==> src/rtl/seq_div_pkg.sv <==
// Shared widths, counter size and FSM encoding for the sequential restoring divider.
package seq_div_pkg;
  localparam int WIDTH_N_DEF = 16;
  localparam int WIDTH_D_DEF = 8;
  localparam int CNT_W_DEF   = $clog2(WIDTH_N_DEF);

  typedef enum logic [1:0] {
    IDLE = 2'd0,
    BUSY = 2'd1,
    DONE = 2'd2
  } state_t;
endpackage

==> src/rtl/seq_div_16_8_div_step.sv <==
// One combinational restoring-division step: shift in a dividend bit, trial-subtract the divisor.
// Zero latency, no flow control; reusable by unrolled or pipelined variants.
module div_step
  import seq_div_pkg::*;
#(
  parameter int WIDTH_D = WIDTH_D_DEF
) (
  input  logic [WIDTH_D:0]   part_in,
  input  logic               bit_in,
  input  logic [WIDTH_D-1:0] divisor,
  output logic [WIDTH_D:0]   part_out,
  output logic               q_bit
);
  logic [WIDTH_D:0] shifted;

  // part_in stays below the divisor, so its top bit only matters if a caller breaks that invariant
  always_comb begin
    shifted  = {part_in[WIDTH_D-1:0], bit_in};
    q_bit    = part_in[WIDTH_D] || (shifted >= {1'b0, divisor});
    part_out = q_bit ? (shifted - {1'b0, divisor}) : shifted;
  end
endmodule

==> src/rtl/seq_div_16_8.sv <==
// Iterative unsigned 16/8 divider: 16 cycles accept-to-valid (next cycle for divide-by-zero).
// Accepts only in IDLE; result held in DONE until out_ready, then returns to IDLE.
module seq_div_16_8
  import seq_div_pkg::*;
#(
  parameter int WIDTH_N = WIDTH_N_DEF,
  parameter int WIDTH_D = WIDTH_D_DEF
) (
  input  logic               clk,
  input  logic               rst,
  input  logic               in_valid,
  output logic               in_ready,
  input  logic [WIDTH_N-1:0] dividend,
  input  logic [WIDTH_D-1:0] divisor,
  output logic               out_valid,
  input  logic               out_ready,
  output logic [WIDTH_N-1:0] quotient,
  output logic [WIDTH_D-1:0] remainder,
  output logic               div_by_zero
);
  localparam int CNT_W = $clog2(WIDTH_N);

  state_t             state_q, state_d;
  logic [WIDTH_N-1:0] dvd_q, dvd_d;
  logic [WIDTH_D-1:0] dvs_q, dvs_d;
  logic [WIDTH_D:0]   part_q, part_d;
  logic [CNT_W-1:0]   cnt_q, cnt_d;
  logic [WIDTH_N-1:0] quotient_q, quotient_d;
  logic [WIDTH_D-1:0] remainder_q, remainder_d;
  logic               dbz_q, dbz_d;

  logic [WIDTH_D:0]   step_part;
  logic               step_q;

  div_step #(.WIDTH_D(WIDTH_D)) u_step (
    .part_in  (part_q),
    .bit_in   (dvd_q[WIDTH_N-1]),
    .divisor  (dvs_q),
    .part_out (step_part),
    .q_bit    (step_q)
  );

  always_ff @(posedge clk) begin
    if (rst) state_q <= IDLE;
    else     state_q <= state_d;
  end

  always_comb begin
    state_d = state_q;
    case (state_q)
      IDLE:    if (in_valid) state_d = (divisor == '0) ? DONE : BUSY;
      BUSY:    if (cnt_q == '0) state_d = DONE;
      DONE:    if (out_ready) state_d = IDLE;
      default: state_d = IDLE;
    endcase
  end

  always_comb begin
    in_ready  = (state_q == IDLE);
    out_valid = (state_q == DONE);
  end

  // Dividend register doubles as the quotient shift register: MSBs leave, quotient bits enter at the LSB
  always_comb begin
    dvd_d       = dvd_q;
    dvs_d       = dvs_q;
    part_d      = part_q;
    cnt_d       = cnt_q;
    quotient_d  = quotient_q;
    remainder_d = remainder_q;
    dbz_d       = dbz_q;
    case (state_q)
      IDLE: begin
        if (in_valid) begin
          dvd_d  = dividend;
          dvs_d  = divisor;
          part_d = '0;
          cnt_d  = CNT_W'(WIDTH_N - 1);
          if (divisor == '0) begin
            quotient_d  = '1;
            remainder_d = dividend[WIDTH_D-1:0];
            dbz_d       = 1'b1;
          end
        end
      end
      BUSY: begin
        dvd_d  = {dvd_q[WIDTH_N-2:0], step_q};
        part_d = step_part;
        cnt_d  = cnt_q - CNT_W'(1);
        if (cnt_q == '0) begin
          quotient_d  = {dvd_q[WIDTH_N-2:0], step_q};
          remainder_d = step_part[WIDTH_D-1:0];
          dbz_d       = 1'b0;
        end
      end
      default: ;
    endcase
  end

  always_ff @(posedge clk) begin
    if (rst) begin
      dvd_q       <= '0;
      dvs_q       <= '0;
      part_q      <= '0;
      cnt_q       <= '0;
      quotient_q  <= '0;
      remainder_q <= '0;
      dbz_q       <= 1'b0;
    end else begin
      dvd_q       <= dvd_d;
      dvs_q       <= dvs_d;
      part_q      <= part_d;
      cnt_q       <= cnt_d;
      quotient_q  <= quotient_d;
      remainder_q <= remainder_d;
      dbz_q       <= dbz_d;
    end
  end

  assign quotient    = quotient_q;
  assign remainder   = remainder_q;
  assign div_by_zero = dbz_q;
endmodule

==> config.mk <==
export PLATFORM = ihp-sg13g2
export DESIGN_NAME = seq_div_16_8
export DESIGN_NICKNAME = d
export VERILOG_FILES = /design/src/rtl/seq_div_pkg.sv /design/src/rtl/seq_div_16_8_div_step.sv /design/src/rtl/seq_div_16_8.sv
export SDC_FILE = /design/constraint.sdc
export NUM_CORES = 1
export LEC_CHECK = 0
export BUFFER_PORTS_ARGS = -buffer_cell sg13g2_buf_4
export CAP_MARGIN = 20
export CORE_MARGIN = 22
export CORE_UTILIZATION = 50
export CTS_CLUSTER_SIZE = 6
export DETAILED_ROUTE_END_ITERATION = 8
export PLACE_DENSITY = 0.7
export SLEW_MARGIN = 0
export SYNTH_ARGS = -nofsm -noshare
export SYNTH_HDL_FRONTEND = slang
export SYNTH_SLANG_ARGS = --single-unit
==> constraint.sdc <==
create_clock -name clk -period 2.1 [get_ports clk]
set_input_delay 0.105 -clock clk [delete_from_list [all_inputs] [get_ports clk]]
set_output_delay 0.105 -clock clk [all_outputs]
set_load 0.005 [all_outputs]
# Yosys cells after proc, flatten, opt, wreduce, memory -nomap -nowiden
# Cells that the tools add are included.
dict set report word_totals {
  latch_bits 0
  ramBits 0
  in_bits 28
  mem_count 0
  out_inout_bits 27
  register_bits 64
  rom_bits 0
  elab_cells 50
}
dict set report classes {
  muxes 24
  n_eq_ne 6
  reduce_logical 9
  n_lt_le_gt_ge 1
  shifts 0
  n_div 0
  n_addsub 2
  n_mul 0
  bitwise 0
}
# cell count
set ops {}
lappend ops {{$mux 16} 4}
lappend ops {{$pmux 16 s2} 2}
lappend ops {{$mux 8} 3}
lappend ops {{$mux 9} 2}
lappend ops {{$pmux 9 s2} 1}
lappend ops {{$pmux 8 s2} 1}
lappend ops {{$ge 9x8->1} 1}
lappend ops {{$sub 9x8->9} 1}
lappend ops {{$logic_not 8->1} 1}
lappend ops {{$mux 2} 4}
lappend ops {{$pmux 4 s2} 1}
lappend ops {{$pmux 2 s3} 1}
lappend ops {{$logic_not 4->1} 1}
lappend ops {{$mux 4} 1}
lappend ops {{$ne 2x1->1 const B} 2}
lappend ops {{$ne 2x2->1 const B} 2}
lappend ops {{$reduce_and 2->1} 2}
lappend ops {{$reduce_and 4->1} 1}
lappend ops {{$sub 4x1->4 const B} 1}
lappend ops {{$mux 1} 3}
lappend ops {{$reduce_and 3->1} 1}
lappend ops {{$eq 2x1->1 const B} 1}
lappend ops {{$eq 2x2->1 const B} 1}
lappend ops {{$logic_not 2->1} 1}
lappend ops {{3 further kinds} 3}

# Longest topological paths before layout
# Gate-level depths: netlist of run 1.
dict set report logic_depth {
  word_depth 5
  mapped_depth 9
  ltp_nobuf 7
}

# Hierarchy
# A second synthesis of run 1 with hierarchy kept.
dict set report hier_totals {
  hier_cells 411
  area_unflattened_um2 6490.0
}
# mod area_per_inst_um2 cells_each seq_area_each_um2 n_inst
set by_module_without_submodules {}
lappend by_module_without_submodules {seq_div_16_8 5513.9 314 3135.3 1}
lappend by_module_without_submodules {div_step 976.1 97 0.0 1}

# Least setup slack after synthesis of run 1
# No wires, ideal clock.
dict set report synth_timing {
  path_type {register -> register}
  from {register part_q[1]}
  to {register remainder_q[4], in the netlist remainder[4]}
  path_stages_with_launch 9
  synth_period_minus_slack_ps 1368
  t_required_ps 1974
  path_buffers 1
  setup_time_ps 126
  arrival_time_ps 1242
  slack_ps 732
  cell_sequence {dfrbpq_1 or2_1 a221oi_1 nor4_2 or4_2 buf_8 nand3_1 mux2_1 a21oi_2}
}
dict set report synth_via {
  elab_chain_cells 5
  word_cells_on_any_way 6
  cone_classes {1 x add/sub; 1 x order compare; 3 x mux; 1 x reduce/logical}
}
# element line_no
set synth_rtl {}
lappend synth_rtl {{start, declared} seq_div_16_8.sv:26} ;# logic [WIDTH_D:0] part_q, part_d;
lappend synth_rtl {{start signal, assigned} seq_div_16_8.sv:112} ;# part_q <= part_d;
lappend synth_rtl {{$ge 9x8->1} seq_div_16_8_div_step.sv:19} ;# q_bit = part_in[WIDTH_D] || (shifted >= {1'b0, divisor});
lappend synth_rtl {{$logic_or 1x1->1} seq_div_16_8_div_step.sv:19}
lappend synth_rtl {{$mux 9 (*)} seq_div_16_8_div_step.sv:20} ;# part_out = q_bit ? (shifted - {1'b0, divisor}) : shifted;
lappend synth_rtl {{$mux 8 (*)} seq_div_16_8.sv:90} ;# if (cnt_q == '0) begin
lappend synth_rtl {{$pmux 8 s2 (*)} seq_div_16_8.sv:72} ;# case (state_q)
lappend synth_rtl {{end signal, assigned} seq_div_16_8.sv:115} ;# remainder_q <= remainder_d;
lappend synth_rtl {{end, declared} seq_div_16_8.sv:29} ;# logic [WIDTH_D-1:0] remainder_q, remainder_d;
# Mark *: on every way between the ends. The rest lies on a longest branch, timed or not. The select of a mux whose other input is x is not followed.
# A chain may end at the register's enable or synchronous reset.

# Final worst setup path of run 1
dict set report layout_timing {
  from {register part_q[1]}
  to {register remainder_q[2], in the netlist remainder[2]}
}
# Same word-level chain as after synthesis.

==> results.md, run 1 <==
- Final WL: about 13000 µm
- Crit-path max cell delay: approximately 340 ps
- Most frequent cells in the layout: nand2_1, dfrbpq_1, tiehi, a21oi_1, buf_4
- Nets@finish: slightly above 600
- Worst Path Max Fanout: 8
- DP Wirelength: between 10000 and 15000 µm
- Row cnt: 30
- R2r setup slk: 360 ps
- Initial Util: between 50% and 60%
- Commonest non-fill, non-tap cell in the layout: nand2_1
- Required @ worst endpoint: around 2300 ps
- Hold Path Class: in2reg
- Sequential share of power: a little under three fifths
- Worst Path Arrival: just under 2000 ps
- Combinational fraction of design power: between 10% and 20%
- CTS root buf: buf_4
- Status: complete, but fails checks
- Power density over the cells: slightly below 400 nW/µm²
- Slowest CP cell: nor4_2
- Crit start category: flip-flop
- I/O pin count: 55
- Max-Cap Viols: 0
- Tcrit/Tclk final: 82.9%
- Pins over their fanout limit: 1
- Max Used Layer: Metal4
- Fin util: about two thirds
- CP Capture Type: flip-flop
- Starting DRC count in detailed routing: approximately 180
- Wire per inst: 21.8 µm
- Post-route minimum period: between 1500 and 2000 ps
- Final RePlAce weighted congestion: about 0.51
- Die ar.: ~25000 µm²
- IO buf count: 54
- Mapped Area: between 6000 and 7000 µm²
- CORE AREA: roughly 13000 µm²
- Worst slew pin tran: ~470 ps
- CTS tree: done
- Worst-Skew Late Latency: about 340 ps
- DRC: 0
- Setup_tns: 0 ps
- Clock share of power: approximately 28%
- Post-synth cell types: 34
- Max-slew headroom: approximately four fifths
- Initial antenna violation count: 0
- Reg2reg start: part_q[1]
- Share of cells above drive strength 1: 14.0%
- Crit. path cell count: 8
- CP endpoint: remainder[2]
- Die H: ~160 µm
- CTS sink count: between 60 and 70
- Setup violations, final: 0
- Chip width: 158 µm
- Clk_skew: between 3 and 4 ps
- Yosys reg bits: 64
- RSZ-0062 raised after global routing: no
- Global-route wire length before repair: slightly above 20000 µm
- Gr ovfl total: 0
- Vias in the first global route: approximately 3400
- Top delay family on crit path: simple AND/OR/NAND/NOR gates
- DRT Pass-1 Iters: 4
- Total CTS buffers: 17
- Switching part of the total: approximately 20%
- P_leak: around 330 nW
- Avg Cell Area, Syn: about 15 µm²
- Internal Power: ~0.0026 W
- Violated checks: max-fanout violations
- Routed vias: 3291
- R2R cell count: 8
- Pin count of the biggest net entering global routing: 17
- Max IR drop VDD: about 5.1 mV
- Total global-route track usage: between 7 and 8%
- P_sw: 0.000658 W
- Metal3 wire length: 5600 µm
- Total number of yosys warnings: 1
- Post-Syn Instances: ~430
- Critical-path cell list: nand2b_1 -> a221oi_1 -> nor4_2 -> or4_2 -> buf_1 -> nand3_1 -> mux2_1 -> o21ai_1
- Fmax: approximately 570 MHz
- Routed vias/inst: about 5.6
- CTS H-tree depth: 4
- Worst setup path start: part_q[1]
- Max-slew violation count: 0
- Metal4 wire len: between 300 and 400 µm
- Tap Count: 0
- Antenna Nets Post-Route: 0
- Metal2 Wirelength: a little under 7000 µm
- Post-synthesis sequential area ratio: 48.2%
- Clock buffer depth: 2
- Clock-pin slew on the worst setup and hold paths: ~30 ps
- Final hold vios: 0
- CP Class: reg2reg
- Number of diodes: 0
- Reg2reg end: remainder[2]
- Critical path buffers and inverters: 1
- Area Overhead vs Synth: 28.5%
[registers in the layout, summed over array words and instances, names as in the netlist]
name and cells:
cnt_q 4, div_by_zero 1, dvd_q 16, dvs_q 8, part_q 9, quotient 16
remainder 8, state_q 2
[through the flow]
step	area (µm²)	setup WS [ps]	instances	total power [W]	hold WS, ps
after floorplan	6970	732	496	0.00216	211
after global placement	7770	471	558	0.00231	282
after detailed placement	7770	391	558	0.00232	284
after CTS	8330	379	585	0.00325	5.72
after global routing	8360	210	587	0.00337	4.51
final	8360	360	587	0.00323	22.7
[synthesized netlist by cell type (all sizes together)]
cell type	number	share of area, %
or2	1	0.14
and2	6	0.84
inv	14	1.2
and3	3	0.59
nand3b	1	0.20
mux2	5	1.4
xor2	5	1.1
nor2	48	5.4
or3	5	0.98
a22oi	1	0.17
nand2b	14	2.1
nor4	6	1.5
nor2b	12	1.7
tiehi	1	0.11
or4	1	0.25
nand4	1	0.17
o21ai	14	2.0
dfrbpq	64	48
buf	29	3.8
xnor2	4	0.89
nand2	66	7.4
nor3	39	5.4
and4	5	1.1
a21o	4	0.78
nand3	13	1.8
a221oi	10	2.2
a21oi	61	8.6
[layout make-up]
type | count | area [µm²]
fillers | 677 | 4540
flip-flops and latches | 64 | 3140
multi-input cells | 325 | 3040
repair buffers | 103 | 1250
tie cells | 64 | 464
clock buffers | 17 | 392
inverters | 14 | 76.2
[what timing repair did]
item | CTS | global route
endpoints found under the hold margin | 10 | 2
setup endpoints to repair | 0 | 0
setup buffers | 0 | 0
gates resized for setup | 0 | 0
hold buffers | 10 | 2
[logic make-up after synthesis]
group	Yosys count	synth area share, %
other	1	0.112
DFF	64	48.2
AOI/OAI and AO/OA	90	13.7
muxes	5	1.39
xor gates and xnor gates	9	2.01
buffers and inverters	43	5.02
and+or+nand+nor	221	29.6
[routing by layer]
layer	vias to the layer above	global-route usage (%)
Metal1	1780	-
Metal2	1441	19.2
Metal3	70	11.3
Metal4	0	0.0565
Metal5	-	0
[power groups by stage]
stage               clock network (W)  logic [W]  registers, W
floorplan                           0   0.000327       0.00183
global placement                    0   0.000466       0.00185
detailed placement                  0   0.000473       0.00185
CTS                          0.000928   0.000487       0.00183
global route                 0.000981   0.000545       0.00184
finish                       0.000911   0.000490       0.00183
[how the worst min path moves through the flow]
stage | start | endpoint | slack, ps | cells past startpoint
CTS | dividend[8] | dvd_q[8] | 6 | 5
global route | dividend[11] | dvd_q[11] | 5 | 5
floorplan | divisor[0] | dvs_q[0] | 210 | 2
finish | dividend[9] | dvd_q[9] | 20 | 5
detailed placement | divisor[6] | dvs_q[6] | 280 | 3
global placement | divisor[6] | dvs_q[6] | 280 | 3
[worst reg2reg max path: stages, from the launching register on]
cell and delay (ps):
dfrbpq_1 250, nand2b_1 110, a221oi_1 110, nor4_2 340, or4_2 220, buf_1 170
nand3_1 140, mux2_1 170, o21ai_1 100
Note: power is estimated with default switching activity, not from simulation.
==> inputs of run 2 (changes only) <==
clock period = 1.74 ns   (was 2.1 ns; I/O delays follow)
==> results.md, run 2 (synthesis results as in run 1) <==
- CTS tree: done
- Fmax: 613 MHz (+6.7%)
- Metal3 usage: 11.4% (+0.19 points)
- Total global-route track usage: 7.60% (+0.21 points)
- Die ar.: 25000 µm² (unchanged)
- Worst setup path start: dvs_q[6]
- Routed vias/inst: 5.70 (+1.6%)
- R2r setup slk: 110 ps (-250 ps)
- Power density over the cells: 463 nW/µm² (+20%)
- CP Class: reg2reg
- Metal2 Wirelength: 7140 µm (+4.5%)
- Pins over their fanout limit: 1 (unchanged)
- Share of cells above drive strength 1: 14.4% (+0.44 points)
- Critical-path cell list: nand2b_1 -> a21oi_1 -> nand3_1 -> a22oi_1 -> buf_2 -> buf_1 -> nand3_1 -> mux2_1 -> o21ai_1
- Tcrit/Tclk final: 93.7% (+11 points)
- Total CTS buffers: 17 (unchanged)
- CTS H-tree depth: 4 (unchanged)
- Routed vias: 3400 (+3.3%)
- RSZ-0062 raised after global routing: no
- CP dominant cell by count: nand3_1
- Max-Cap Viols: 0 (unchanged)
- Area Overhead vs Synth: 30.4%
- Worst Path Arrival: 1830 ps (-120 ps)
- CP Capture Type: flip-flop
- CORE AREA: 12900 µm² (unchanged)
- Antenna Nets Post-Route: 0 (unchanged)
- Die H: 158 µm (unchanged)
- CTS sink count: 64 (unchanged)
- Pin count of the biggest net entering global routing: 17 (unchanged)
- Final RePlAce weighted congestion: 0.511 (about the same)
- Slowest CP cell: dfrbpq_1
- Final hold vios: 0 (unchanged)
- Worst Path Max Fanout: 7 (-1)
- Wire per inst: 22.5 µm (+3.3%)
- Tap Count: 0 (unchanged)
- Chip width: 158 µm (unchanged)
- Nets@finish: 627 (+1.6%)
- DP Area: 7850 µm² (+0.96%)
- Post-route minimum period: 1630 ps (-109 ps)
- Setup violations, final: 0 (unchanged)
- Crit start category: flip-flop
- Metal4 wire len: 621 µm (+77%)
- Vias in the first global route: 3351 (-1.6%)
- Critical path buffers and inverters: 2 (+1)
- Metal3 wire length: 5670 µm (+1.2%)
- Max-slew headroom: 89.3% (+8.1 points)
- Final WL: 13400 µm (+5.0%)
- Reg2reg start: dvs_q[6]
- Inst Count DP: 565 (+1.3%)
- Hold Path Class: in2reg
- Most Crowded Layer GR: Metal2
- Reg2reg end: remainder[2]
- Metal4 Usage GRT: 0% (-0.056 points)
- Gr ovfl total: 0 (unchanged)
- Top delay family on crit path: compound AO/OA/AOI/OAI gates
- Clock buffer depth: 2 (unchanged)
- Required @ worst endpoint: 1940 ps (-370 ps)
- Initial Util: 50.5% (unchanged)
- Most frequent cells in the layout: nand2_1, dfrbpq_1, tiehi, a21oi_1, buf_4
- Max IR drop VDD: 5.28 mV (+4.5%)
- DRT Pass-1 Iters: 4 (unchanged)
- Metal2 Resource Use GR: 20.0% (+0.79 points)
- Clock-pin slew on the worst setup and hold paths: 30 ps (about the same)
- Row cnt: 30 (unchanged)
- Clk_skew: 3.85 ps (+0.106 ps)
- Final cell count without fillers: 597 (+1.7%)
- Crit. path cell count: 9 (+1)
- Starting DRC count in detailed routing: 193 (+9.0%)
- CP endpoint: remainder[2]
- P_leak: 322 nW (-1.6%)
- Number of diodes: 0 (unchanged)
- Max-slew violation count: 0 (unchanged)
- Post-route cell area: 8490 µm² (+1.5%)
- Violated checks: max-fanout violations
- Global-route wire length before repair: 21000 µm (+1.9%)
- I/O pin count: 55 (unchanged)
- Worst slew pin tran: 268 ps (-203 ps)
- DP Wirelength: 10400 µm (+3.8%)
- CTS root buf: buf_4
- Crit-path max cell delay: 220 ps (-120 ps)
- Setup_tns: 0 ps (unchanged)
- Worst-Skew Late Latency: 330 ps (about the same)
- DRC: 0 (unchanged)
- R2R cell count: 9 (+1)
- Commonest non-fill, non-tap cell in the layout: nand2_1
- Status: complete, but fails checks
- IO buf count: 54 (unchanged)
- Initial antenna violation count: 0 (unchanged)
run 2: cell types whose count changed in the layout (fill, tap and decap cells not counted), sizes merged:
cell,delta
buf,+7
dlygate4sd3,+3
run 2: worst min-delay path by stage:
stage,depth (start not counted),startpoint,to,slack (ps)
finish,5,dividend[2],dvd_q[2],20
global route,5,dividend[2],dvd_q[2],10
CTS,5,dividend[2],dvd_q[2],3
detailed placement,2,rst,dvd_q[2],270
global placement,2,rst,dvd_q[2],260
floorplan,2,divisor[0],dvs_q[0],190
run 2: through the flow:
stage	util [%]	setup slack [ps]	power [W]	hold slack (ps)
floorplan	-	372	0.00261	193
CTS	65.6	112	0.00394	2.61
detailed placement	60.8	142	0.00282	267
finish	65.8	109	0.00393	16.1
global placement	60.8	235	0.00281	259
global route	65.8	23.2	0.00409	11.0
run 2: area by class of cell:
cell class / count / area [µm²]
fill: 669 / 4410
sequential: 64 / 3140
multi-input combinational: 325 / 3040
timing repair buffer: 113 / 1380
tie: 64 / 464
clock buffer: 17 / 392
inverter: 14 / 76.2
run 2: timing repair:
action | 4_1_cts | 5_1_grt
resized for setup | 0 | 2
hold endpoints to repair | 15 | 1
hold buffers | 14 | 1
setup endpoints to repair | 0 | 2
setup buffers | 0 | 0
run 2: metal layers:
metal | share of wire [%] | vias up
Metal3 | 42 | 103
Metal4 | 4.6 | 0
Metal2 | 53 | 1492
Metal5 | 0 | -
Metal1 | - | 1805
run 2: power breakdown:
group	total [W]	internal, W	switching [W]
clock	0.00110	0.000691	0.000405
combinational	0.000624	0.000286	0.000338
sequential	0.00221	0.00215	0.0000613
run 2: worst reg2reg max path, stage delays in order, from the launching register on:
cell,delay [ps]
dfrbpq_1,220
nand2b_1,170
a21oi_1,140
nand3_1,110
a22oi_1,170
buf_2,160
buf_1,120
nand3_1,130
mux2_1,160
o21ai_1,110
==> inputs of run 3 (changes only) <==
CORE_ASPECT_RATIO = 2   (was unset)
clock period = 1.7 ns   (was 1.74 ns; I/O delays follow)
==> results.md, run 3 (synthesis results as in run 1) <==
- Status: complete, but fails checks
- Violated checks: max-fanout violations
- R2r setup slk: 140 ps (+30 ps)
- Hold WS: 14.5 ps (-1.59 ps)
- Worst slew pin tran: 311 ps (+43.3 ps)
- Final WL: 14000 µm (+4.6%)
- Starting DRC count in detailed routing: 276 (+43%)
- Worst Path Max Fanout: 7 (unchanged)
- I/O pin count: 55 (unchanged)
- P_leak: 302 nW (-6.4%)
- Slowest CP cell: or4_2
- Post-route minimum period: 1560 ps (-66.8 ps)
- Inst Count DP: 567 (+0.35%)
- Total global-route track usage: 7.93% (+0.33 points)
- CORE AREA: 12700 µm² (-1.4%)
- Vias in the first global route: 3253 (-2.9%)
- R2R cell count: 8 (-1)
- Routed vias/inst: 5.74 (+0.82%)
- Worst hold stages: 3 (-2)
- CTS root buf: buf_8
- Clk_skew: 5.37 ps (+1.52 ps)
- Global-route wire length before repair: 21900 µm (+4.3%)
- Crit start category: flip-flop
- Die H: 205 µm (+30%)
- Initial antenna violation count: 0 (unchanged)
- Crit-path max cell delay: 260 ps (+40 ps)
- Power density over the cells: 551 nW/µm² (+19%)
- Metal2 Wirelength: 8230 µm (+15%)
- Initial Util: 51.1% (+0.69 points)
- Gr ovfl total: 0 (unchanged)
- Number of diodes: 0 (unchanged)
- Worst-Skew Late Latency: 290 ps (-40 ps)
- Most frequent cells in the layout: nand2_1, dfrbpq_1, tiehi, a21oi_1, buf_4
- Final RePlAce weighted congestion: 0.520 (+1.7%)
- Reg2reg start: dvd_q[15]
- CTS tree: done
- Tcrit/Tclk final: 92.0% (-1.7 points)
- Pin count of the biggest net entering global routing: 17 (unchanged)
- Total CTS buffers: 17 (unchanged)
- Worst Path Arrival: 1730 ps (-100 ps)
- Max IR drop VDD: 4.86 mV (-8.0%)
- CTS sink count: 64 (unchanged)
- Hold Crit Start: divisor[2]
- CP Class: reg2reg
- Wire per inst: 23.6 µm (+4.8%)
- Max-slew violation count: 0 (unchanged)
- Critical-path cell list: nand2b_2 -> a221oi_1 -> nor4_2 -> or4_2 -> buf_1 -> nand3_1 -> mux2_1 -> a21oi_2
- Metal4 wire len: 919 µm (+48%)
- Chip width: 125 µm (-21%)
- Required @ worst endpoint: 1860 ps (-80 ps)
- Reg2reg end: remainder[4]
- DRT Pass-1 Iters: 4 (unchanged)
- CTS H-tree depth: 4 (unchanged)
- RSZ-0062 raised after global routing: no
- Hold Path Class: in2reg
- IO buf count: 54 (unchanged)
- Area Overhead vs Synth: 34.6%
- Setup_tns: 0 ps (unchanged)
- Clock-pin slew on the worst setup and hold paths: 30 ps (about the same)
- Tap Count: 0 (unchanged)
- Final cell count without fillers: 596 (-0.17%)
- Routed vias: 3422 (+0.65%)
- Pins over their fanout limit: 1 (unchanged)
- Nets@finish: 626 (-0.16%)
- Critical path buffers and inverters: 1 (-1)
- Post-route cell area: 8760 µm² (+3.2%)
- Setup violations, final: 0 (unchanged)
- Setup ws final: 136 ps (+26.8 ps)
- DRC: 0 (unchanged)
- Metal3 wire length: 4880 µm (-14%)
- Hold EP: dvs_q[2]
- DP Wirelength: 11300 µm (+8.3%)
- Max-Cap Viols: 0 (unchanged)
- Max-slew headroom: 87.6% (-1.7 points)
- Final hold vios: 0 (unchanged)
- Fmax: 639 MHz (+4.3%)
- Share of cells above drive strength 1: 14.1% (-0.31 points)
- CP Capture Type: flip-flop
- Row cnt: 42 (+40%)
- Antenna Nets Post-Route: 0 (unchanged)
- Dpl ws: 139 ps (-3.81 ps)
- Commonest non-fill, non-tap cell in the layout: nand2_1
- Die ar.: 25600 µm² (+2.4%)
- Top delay family on crit path: simple AND/OR/NAND/NOR gates
- Clock buffer depth: 2 (unchanged)
- DP Area: 7840 µm² (about the same)
- Resized Gates After CTS: 0 (unchanged)
## run 3: area by class of cell
class,instances,area (µm²)
Fill cell,653,3970
Sequential cell,64,3140
Multi-Input combinational cell,325,3040
Timing Repair Buffer,112,1300
Clock buffer,17,749
Tie cell,64,464
Inverter,14,76.2
## run 3: worst max-delay path by stage
stage	to	from	depth (start not counted)
after global routing	remainder[4]	part_q[0]	8
after global placement	part_q[4]	part_q[5]	8
after CTS	part_q[4]	part_q[5]	8
final	remainder[4]	dvd_q[15]	8
after detailed placement	part_q[4]	part_q[5]	8
after floorplan	remainder[4]	part_q[1]	8
## run 3: repair_timing
| action | CTS | global route |
|---|---|---|
| setup endpoints to repair | 0 | 1 |
| setup buffers | 0 | 3 |
| hold buffers | 8 | 1 |
| endpoints found under the hold margin | 10 | 1 |
## run 3: per-stage QoR
step | util, % | power (W)
floorplan | - | 0.00267
global placement | 61.6 | 0.00287
detailed placement | 61.6 | 0.00289
CTS | 68.5 | 0.00485
global route | 68.8 | 0.00501
finish | 68.8 | 0.00483
## run 3: power breakdown
group          switching [W]  internal, W
Combinational       0.000343     0.000287
Clock               0.000524      0.00140
Sequential         0.0000672      0.00220
Total               0.000934      0.00389
## run 3: tightest hold or removal path, delay by kind of cell
kind | cells | cell delay [ps]
AO/OA/AOI/OAI | 1 | 60
AND/OR/NAND/NOR | 1 | 50
buffers and inverters | 1 | 60
## run 3: routing by layer
metal,track usage (%),vias to the layer above,part of all wire [%]
Metal5,0,-,0.11
Metal4,0.352,2,6.5
Metal3,9.78,122,35
Metal2,23.5,1496,59
Metal1,-,1802,-
